==> config.mk <==
export PLATFORM = asap7
export DESIGN_NAME = flow_rr_scheduler
export DESIGN_NICKNAME = d
export VERILOG_FILES = /design/src/rtl/buffer_pkg.sv /design/src/rtl/rr_pick.sv /design/src/rtl/flow_rr_scheduler.sv
export SDC_FILE = /design/constraint.sdc
export NUM_CORES = 1
export LEC_CHECK = 0
export BUFFER_PORTS_ARGS = -buffer_cell BUFx2_ASAP7_75t_R
export CAP_MARGIN = 20
export CORE_UTILIZATION = 60
export CORNER = TC
export CTS_BUF_LIST = BUFx16f_ASAP7_75t_R
export CTS_CLUSTER_DIAMETER = 50
export DETAILED_ROUTE_END_ITERATION = 8
export GPL_TIMING_DRIVEN = 0
export HOLD_SLACK_MARGIN = 15.0
export PLACE_DENSITY = 0.78
export SKIP_LAST_GASP = 1
export SYNTH_ARGS = -nofsm -noshare
export SYNTH_HDL_FRONTEND = slang
export SYNTH_SLANG_ARGS = --single-unit
==> constraint.sdc <==
# times in ps, capacitances in fF
create_clock -name clk -period 616 [get_ports clk]
set_input_delay 154 -clock clk [delete_from_list [all_inputs] [get_ports clk]]
set_output_delay 154 -clock clk [all_outputs]
set_load 1 [all_outputs]
==> src/rtl/buffer_pkg.sv <==
// Shared types for the multi-flow buffer: flow ids, scheduler states and default sizing.
package buffer_pkg;
   localparam int FLOW_ID_W = 3;
   localparam int NUM_FLOWS = 2 ** FLOW_ID_W;
   localparam int PKT_CNT_W = 8;

   typedef logic [FLOW_ID_W-1:0] flow_id_t;

   typedef enum logic [1:0] {
      S_IDLE,
      S_OFFER,
      S_BUSY
   } sched_state_e;
endpackage

==> src/rtl/rr_pick.sv <==
// Winner select among eligible flows: rotating priority from a start index, or fixed
// lowest-index priority when FLOW_SCHED_STRICT_PRIO_EN is defined (start is then ignored).
module rr_pick #(
   parameter int NUM_FLOWS = 8,
   parameter int IDX_W     = $clog2(NUM_FLOWS)
) (
   input  logic [NUM_FLOWS-1:0] eligible,
   input  logic [IDX_W-1:0]     start,
   output logic [NUM_FLOWS-1:0] winner_onehot,
   output logic [IDX_W-1:0]     winner_idx,
   output logic                 found
);

`ifdef FLOW_SCHED_STRICT_PRIO_EN
   always_comb begin
      winner_idx = '0;
      found      = 1'b0;
      for (int i = NUM_FLOWS - 1; i >= 0; i--) begin
         if (eligible[i]) begin
            winner_idx = IDX_W'(i);
            found      = 1'b1;
         end
      end
   end
`else
   logic [IDX_W-1:0] probe;

   // Scan from the far end back toward start so the closest eligible flow is written last.
   always_comb begin
      winner_idx = '0;
      found      = 1'b0;
      probe      = '0;
      for (int k = NUM_FLOWS - 1; k >= 0; k--) begin
         probe = start + IDX_W'(k);
         if (eligible[probe]) begin
            winner_idx = probe;
            found      = 1'b1;
         end
      end
   end
`endif

   assign winner_onehot = found ? (NUM_FLOWS'(1) << winner_idx) : '0;

endmodule

==> src/rtl/flow_rr_scheduler.sv <==
// Packet-level read scheduler: per-flow pending-packet counters, round-robin grant to the read
// engine held until pkt_done. Define FLOW_SCHED_STRICT_PRIO_EN for lowest-index-wins priority.
//
//   state   | meaning
//   S_IDLE  | no grant outstanding; offer the next eligible flow
//   S_OFFER | sel_valid high, sel_flow held until sel_ready
//   S_BUSY  | grant accepted, read engine draining the packet until pkt_done
module flow_rr_scheduler
   import buffer_pkg::*;
#(
   parameter  int FLOWS_W = FLOW_ID_W,
   parameter  int CNT_W   = PKT_CNT_W,
   localparam int N_FLOWS = 2 ** FLOWS_W
) (
   input  logic               clk,
   input  logic               rstn,
   input  logic               pkt_commit_valid,
   input  logic [FLOWS_W-1:0] pkt_commit_flow,
   input  logic [N_FLOWS-1:0] flow_enable,
   output logic               sel_valid,
   output logic [FLOWS_W-1:0] sel_flow,
   input  logic               sel_ready,
   input  logic               pkt_done,
   output logic               pending_any,
   output logic               overflow_err,
   output logic               underflow_err
);

   sched_state_e       state;
   sched_state_e       state_nxt;

   logic [CNT_W-1:0]   cnt     [N_FLOWS];
   logic [CNT_W-1:0]   cnt_nxt [N_FLOWS];
   logic [FLOWS_W-1:0] rr_ptr;
   logic [FLOWS_W-1:0] sel_flow_r;
   logic [N_FLOWS-1:0] sel_onehot;

   logic [N_FLOWS-1:0] eligible;
   logic [N_FLOWS-1:0] win_onehot;
   logic [FLOWS_W-1:0] win_idx;
   logic               win_found;

   logic [N_FLOWS-1:0] commit_hit;
   logic [N_FLOWS-1:0] release_hit;
   logic               load_grant;
   logic               accept;
   logic               ovf_hit;
   logic               any_nxt;

   // Arbitration sees registered counts, so a commit becomes eligible one cycle later.
   always_comb begin
      eligible = '0;
      for (int f = 0; f < N_FLOWS; f++) begin
         eligible[f] = (cnt[f] != '0) && flow_enable[f];
      end
   end

   rr_pick #(
      .NUM_FLOWS (N_FLOWS),
      .IDX_W     (FLOWS_W)
   ) u_pick (
      .eligible      (eligible),
      .start         (rr_ptr),
      .winner_onehot (win_onehot),
      .winner_idx    (win_idx),
      .found         (win_found)
   );

   always_ff @(posedge clk) begin
      if (!rstn) begin
         state <= S_IDLE;
      end else begin
         state <= state_nxt;
      end
   end

   always_comb begin
      state_nxt  = state;
      load_grant = 1'b0;
      accept     = 1'b0;
      case (state)
         S_IDLE: begin
            if (win_found) begin
               load_grant = 1'b1;
               state_nxt  = S_OFFER;
            end
         end
         S_OFFER: begin
            if (sel_ready) begin
               accept    = 1'b1;
               state_nxt = S_BUSY;
            end
         end
         S_BUSY: begin
            if (pkt_done) begin
               state_nxt = S_IDLE;
            end
         end
         default: state_nxt = S_IDLE;
      endcase
   end

   assign commit_hit  = pkt_commit_valid ? (N_FLOWS'(1) << pkt_commit_flow) : '0;
   assign release_hit = accept ? sel_onehot : '0;

   // A commit and a release on the same flow cancel, so a full counter does not flag overflow then.
   always_comb begin
      ovf_hit = 1'b0;
      any_nxt = 1'b0;
      for (int f = 0; f < N_FLOWS; f++) begin
         cnt_nxt[f] = cnt[f];
         if (commit_hit[f] && !release_hit[f]) begin
            if (&cnt[f]) begin
               ovf_hit = 1'b1;
            end else begin
               cnt_nxt[f] = cnt[f] + 1'b1;
            end
         end else if (release_hit[f] && !commit_hit[f]) begin
            cnt_nxt[f] = cnt[f] - 1'b1;
         end
         any_nxt = any_nxt | (cnt_nxt[f] != '0);
      end
   end

   always_ff @(posedge clk) begin
      if (!rstn) begin
         for (int f = 0; f < N_FLOWS; f++) begin
            cnt[f] <= '0;
         end
         rr_ptr        <= '0;
         sel_flow_r    <= '0;
         sel_onehot    <= '0;
         pending_any   <= 1'b0;
         overflow_err  <= 1'b0;
         underflow_err <= 1'b0;
      end else begin
         for (int f = 0; f < N_FLOWS; f++) begin
            cnt[f] <= cnt_nxt[f];
         end
         if (load_grant) begin
            sel_flow_r <= win_idx;
            sel_onehot <= win_onehot;
         end
`ifdef FLOW_SCHED_STRICT_PRIO_EN
         rr_ptr <= '0;
`else
         if (accept) begin
            rr_ptr <= sel_flow_r + 1'b1;
         end
`endif
         pending_any <= any_nxt;
         if (ovf_hit) begin
            overflow_err <= 1'b1;
         end
         if (pkt_done && (state != S_BUSY)) begin
            underflow_err <= 1'b1;
         end
      end
   end

   assign sel_valid = (state == S_OFFER);
   assign sel_flow  = sel_flow_r;

endmodule

Yosys cells after proc, flatten, opt, wreduce, memory -nomap -nowiden
Memories as Yosys holds them, arrays and structs flattened.
Cells that the tools add are included.
{"block": "totals", "register_bits": 19, "ram_bits": 64, "in_bits": 16, "out_inout_bits": 7, "wordCells": 223, "memories": 1}
{"name": "cnt", "words": 8, "word_bits": 8, "read_ports": 8, "rd_clocked_by_memory_dff": 0, "wr": 8, "line_no": "flow_rr_scheduler.sv:32", "rtl": "logic [CNT_W-1:0] cnt [N_FLOWS];"}
{"block": "op_classes", "add_sub_neg": 24, "order_cmp": 8, "eq_ne": 6, "n_shift": 2, "muxes": 93, "bitwise_logic": 15, "n_reduce_logical": 67}
{"cell": "8-bit 2-to-1 mux", "count": 35}
{"cell": "8-bit nonzero test", "count": 16}
{"cell": "8-bit by 1-bit adder with 8-bit output, second input constant", "count": 8}
{"cell": "8-bit AND reduction", "count": 8}
{"cell": "8-bit by 1-bit subtractor with 8-bit output, second input constant", "count": 8}
{"cell": "1-bit 2-to-1 mux", "count": 38}
{"cell": "3-bit by 4-bit less-than comparator with 1-bit output, second input constant", "count": 8}
{"cell": "1-bit logical AND", "count": 25}
{"cell": "1-bit binary-select mux with 3-bit select", "count": 8}
{"cell": "3-bit 2-to-1 mux", "count": 8}
{"cell": "1-bit zero test", "count": 16}
{"cell": "1-bit by 3-bit left shift with 8-bit output, first input constant", "count": 2}
{"cell": "1-bit bitwise OR", "count": 15}
{"cell": "3-bit adder, second input constant", "count": 4}
{"cell": "3-bit by 1-bit adder with 3-bit output, second input constant", "count": 2}
{"cell": "3-bit by 2-bit adder with 3-bit output, second input constant", "count": 2}
{"cell": "2-bit 2-to-1 mux", "count": 3}
{"cell": "2-bit case mux with 3 select lines", "count": 1}
{"cell": "2-bit by 1-bit != test with 1-bit output, second input constant", "count": 2}
{"cell": "2-bit != test, second input constant", "count": 2}
{"cell": "3-bit AND reduction", "count": 1}
{"cell": "2-bit by 1-bit == test with 1-bit output, second input constant", "count": 1}
{"cell": "2-bit == test, second input constant", "count": 1}
{"cell": "2-bit zero test", "count": 1}

Depth between registers and ports, before layout
{"block": "logic_depth", "word_depth": 20, "depth_mapped": 12}

Hierarchy
A second synthesis with hierarchy kept.
{"block": "unflattened", "cells_unflattened": 940, "area_unflattened_um2": 109.846}
{"module": "flow_rr_scheduler", "n_inst": 1, "cells_per_inst": 793, "area_each_um2": 94.099, "seq_area_each_um2": 24.203}
{"module": "rr_pick", "n_inst": 1, "cells_per_inst": 147, "area_each_um2": 15.746, "seq_area_each_um2": 0.000}

Worst setup path after synthesis
Ideal clock, no wire load.
{"block": "synth_path", "path_type": "input to register", "from": "input port sel_ready", "to": "register pending_any", "setup_time_ps": 6.2, "arrival_time_ps": 494.5, "required_time_ps": 609.8, "setup_slack_ps": 115.3, "stages": 11, "path_cell_list": "BUFx2 > INVx1 > BUFx2 > OR5x1 > OA22x2 > XNOR2x2 > AND2x2 > NAND3x1 > OR5x1 > OR5x1 > OA31x2"}
{"block": "synth_between", "elab_chain_len": 14, "elab_cells_between_ends": 58, "cone_classes": "mux: 19; bitwise: 7; reduce/logical: 32"}
{"item": "start: declaration", "line_no": "flow_rr_scheduler.sv:22", "rtl": "input logic sel_ready,"}
{"item": "1-bit 2-to-1 mux *", "line_no": "flow_rr_scheduler.sv:89", "rtl": "if (sel_ready) begin"}
{"item": "1-bit 2-to-1 mux *", "line_no": "flow_rr_scheduler.sv:81", "rtl": "case (state)"}
{"item": "8-bit 2-to-1 mux *", "line_no": "flow_rr_scheduler.sv:104", "rtl": "assign release_hit = accept ? sel_onehot : '0;"}
{"item": "1-bit logical AND or 1-bit zero test (tied branches)", "line_no": "flow_rr_scheduler.sv:118, flow_rr_scheduler.sv:112"}
{"item": "8-bit 2-to-1 mux or 1-bit logical AND (tied branches)", "line_no": "flow_rr_scheduler.sv:118, flow_rr_scheduler.sv:112"}
{"item": "8-bit 2-to-1 mux", "line_no": "flow_rr_scheduler.sv:112", "rtl": "if (commit_hit[f] && !release_hit[f]) begin"}
{"item": "8-bit nonzero test", "line_no": "flow_rr_scheduler.sv:121", "rtl": "any_nxt = any_nxt | (cnt_nxt[f] != '0);"}
{"item": "1-bit bitwise OR (6 in series)", "line_no": "flow_rr_scheduler.sv:121"}
{"item": "1-bit bitwise OR *", "line_no": "flow_rr_scheduler.sv:121"}
{"item": "end signal: assignment", "line_no": "flow_rr_scheduler.sv:151", "rtl": "pending_any <= any_nxt;"}
{"item": "end: declaration", "line_no": "flow_rr_scheduler.sv:24", "rtl": "output logic pending_any,"}
Every way passes the cells marked *; elsewhere a longest branch is shown, timed or not.
A chain may end at the register's enable or synchronous reset.

Worst setup path after layout
{"block": "layout_path", "from": "input port pkt_commit_flow[0]", "to": "register pending_any"}
{"block": "layout_between", "elab_chain_len": 14, "elab_cells_between_ends": 57, "cone_classes": "shift: 1; mux: 17; bitwise: 7; reduce/logical: 32"}
{"item": "start: declaration", "line_no": "flow_rr_scheduler.sv:18", "rtl": "input logic [FLOWS_W-1:0] pkt_commit_flow,"}
{"item": "1-bit by 3-bit left shift with 8-bit output *", "line_no": "flow_rr_scheduler.sv:103", "rtl": "assign commit_hit = pkt_commit_valid ? (N_FLOWS'(1) << pkt_commit_flow) : '0;"}
{"item": "8-bit 2-to-1 mux *", "line_no": "flow_rr_scheduler.sv:103"}
{"item": "1-bit zero test", "line_no": "flow_rr_scheduler.sv:118", "rtl": "end else if (release_hit[f] && !commit_hit[f]) begin"}
{"item": "1-bit logical AND", "line_no": "flow_rr_scheduler.sv:118"}
{"item": "8-bit 2-to-1 mux", "line_no": "flow_rr_scheduler.sv:118"}
{"item": "8-bit 2-to-1 mux", "line_no": "flow_rr_scheduler.sv:112"}
{"item": "8-bit nonzero test", "line_no": "flow_rr_scheduler.sv:121"}
{"item": "1-bit bitwise OR (6 in series)", "line_no": "flow_rr_scheduler.sv:121"}
{"item": "1-bit bitwise OR *", "line_no": "flow_rr_scheduler.sv:121"}
Marked as above.

==> reports/qor.yml <==
ant_nets: 0
layout.nets: 938
cp-end-kind: "flop"
hold_path_class: "flop to flop"
core_region_area_sq_um: 171
tritoncts: "done"
p_leak_nw: 118
fin_crit_sh_pct: 81.8
die_w_um: 15.3
hpwl_um: 1970
maxCapViolations: 0
wl_m2_um: 896
fin_crit_ps: 504
ys_seq_area_share_pct: 22.8
route.m3.wl_um: 1290
post-place-ws_ps: 82.1
synthesis.nets: 908
cts_resized: 0
synth_flop_cell: "DFFHQNx1"
clock.fmax_ghz: 1.98
setup.worst_path.start_class: "input pin"
synth_area_sq_um: 106
wl_m4_um: 337
cts.path.max_buffers: 2
area_growth_pct: 7.30
clkTransAtPathRegs_ps: 12
yosysUniqueCellTypes: 42
status: "completed"
fin_skew_ps: 4.04
rows: 48
synth_top_area_share_pct: 22.8
crit_start: "pkt_commit_flow[0]"
post-cts-setup-buffer-count: 0
arrival_ps: 543
detail_route.drc_violations: 0
yosysMostFrequentCell: "DFFHQNx1"
drive_gt1_share_pct: 30.2
h-tree-depth: 3
critPathMaxFanout: 8
groute.usage.overall_pct: 13.4
ios: 23
via_per_inst: 8.86
drtIter0Drc: 255
drtPass1Iterations: 4
endpoint: "pending_any$_SDFF_PN0_"
syn_inst: 892
synth_area_leaders: "DFFHQNx1, OA21x2, OR3x1"
avgRoutedWirePerCell_um: 2.53
path_class: "input pin to flop"
hold_viol_final: 0
avgSynthCellArea_sq_um: 0.119
routed_wl_um: 2590
ys_ff_latch: 83
cts_made_buffers: 9
grt_max_degree: 14
postLayoutSetupSlackWorst_ps: 112
worstMarginPinSlew_ps: 107
yosysTopAreaCell: "DFFHQNx1"
cp.required_ps: 655
report.final.slew_viol_count: 0
highest_layer: "M5"
ys_warn_count: 1
die_height_um: 15.3
overflow: 0
io_buffers: 19
grt_pass1_wl_um: 3980
grt_pass1_vias: 7911
regToRegStartpoint: "cnt[0][8]$_SDFF_PN0_"
reg2reg_to: "sel_onehot[2]$_SDFFE_PN0P_"
final.setup.tns_ps: 0
dieArea_sq_um: 234
ctsHoldBuffers: 0
powerDensity_nw_per_um2: 5590
place.gp.congestion: 0.645
synth-async-reset-ratio_pct: 0
slew_headroom_pct: 66.7
initial_utilization_pct: 62.0
finalSetupViolCount: 0
num_antenna_cells: 0
r2r_cells: 9
r2r_slack_ps: 141
peakVddDrop_mv: 2.16
clock_sinks: 83
netlist_top_cells_count: "DFFHQNx1, INVx1, OR3x1"
clock_latency_ps: 50
rsz0062_at_grt: "no"
clock-root-buffer: "BUFx16f"
num_vias: 9060
## sequential cells by signal (all words and copies together), names as in the netlist
name           count
cnt               64
sel_onehot         8
rr_ptr             3
sel_flow           3
state              2
overflow_err       1
pending_any        1
underflow_err      1
## per-layer routing
layer  global-route usage [%]  vias up
M5                       3.15        0
M7                          0        -
M6                          0        0
M3                       27.6      786
M1                          -     3344
M4                       3.15       74
M2                       31.2     4856
## cells by family (layout without fill, tap and decap cells)
kind of cell	after synthesis	after routing	share of synthesized area, %
buf+inv	132	167	7.03
compound gates	242	242	27.9
flops	83	83	22.8
simple gates	390	390	35.5
xor+xnor	45	45	6.79
## worst min path at each step
stage / cells after the start / start / slack [ps] / to
floorplan: 1 / sel_onehot[0]$_SDFFE_PN0P_ / 53 / sel_onehot[0]$_SDFFE_PN0P_
CTS: 1 / sel_onehot[3]$_SDFFE_PN0P_ / 57 / sel_onehot[3]$_SDFFE_PN0P_
global route: 1 / sel_onehot[3]$_SDFFE_PN0P_ / 59 / sel_onehot[3]$_SDFFE_PN0P_
global placement: 1 / sel_onehot[0]$_SDFFE_PN0P_ / 56 / sel_onehot[0]$_SDFFE_PN0P_
detailed placement: 1 / sel_onehot[0]$_SDFFE_PN0P_ / 56 / sel_onehot[0]$_SDFFE_PN0P_
finish: 1 / sel_onehot[0]$_SDFFE_PN0P_ / 56 / sel_onehot[0]$_SDFFE_PN0P_
## final cells by class
type	count	area (sq um)
multi-input cells	677	74.6
fillers	891	57.4
flip-flops and latches	83	24.2
plain buffers	49	3.82
inverters	83	3.65
clock buffers	10	3.21
well taps	96	2.80
repair buffers	19	1.39
clock inverters	6	0.365
## layout by cell type, fill, tap and decap left out, types with 2 or more instances in the layout
cell	n
OA21x2	51
DFFHQNx1	83
NAND3x1	5
NAND2x1	48
BUFx16f	10
OA211x2	17
AO221x1	5
OR5x1	15
OR4x1	28
OR3x1	59
OA31x2	2
AND5x2	3
AND3x1	51
AO22x1	7
OR2x2	10
INVx1	83
NOR3x1	8
AO32x1	13
AO21x1	40
NOR2x1	48
AOI21x1	40
BUFx6f	2
XNOR2x2	32
AND2x2	52
AOI211x1	20
AND5x1	18
OA22x2	2
OAI22x1	8
AND4x1	43
AOI221x1	2
AOI22x1	5
XOR2x2	13
INVx2	4
OAI21x1	18
BUFx3	7
BUFx2	59
INVx3	2
AO211x2	8
## power by group
| part | total, W | internal, W | switching (W) |
|---|---|---|---|
| Sequential | 0.000194 | 0.000183 | 0.0000115 |
| Clock | 0.000184 | 0.000114 | 0.0000702 |
| Combinational | 0.000260 | 0.000112 | 0.000147 |
| Total | 0.000638 | 0.000409 | 0.000229 |
## metrics by stage
stage / hold slack, ps / total power [W] / utilization (%) / cells / cell area [sq um]
2_1_floorplan: 53.5 / 0.000418 / - / 892 / 106
3_3_place_gp: 56.3 / 0.000449 / 64.4 / 1007 / 110
3_5_place_dp: 56.4 / 0.000453 / 64.4 / 1007 / 110
6_report: 56.4 / 0.000638 / 66.5 / 1023 / 114
4_1_cts: 56.8 / 0.000634 / 66.5 / 1023 / 114
5_1_grt: 58.5 / 0.000654 / 66.5 / 1023 / 114
## worst max-delay path, cell delays in order
cell and delay, ps:
BUFx2 25, INVx1 26, OR4x1 63, OR5x1 64, NOR2x1 16, AO21x1 21, XNOR2x2 38, OR5x1 56
OR5x1 48, OA31x2 27
No activity file was read; power rests on OpenSTA's default activity.
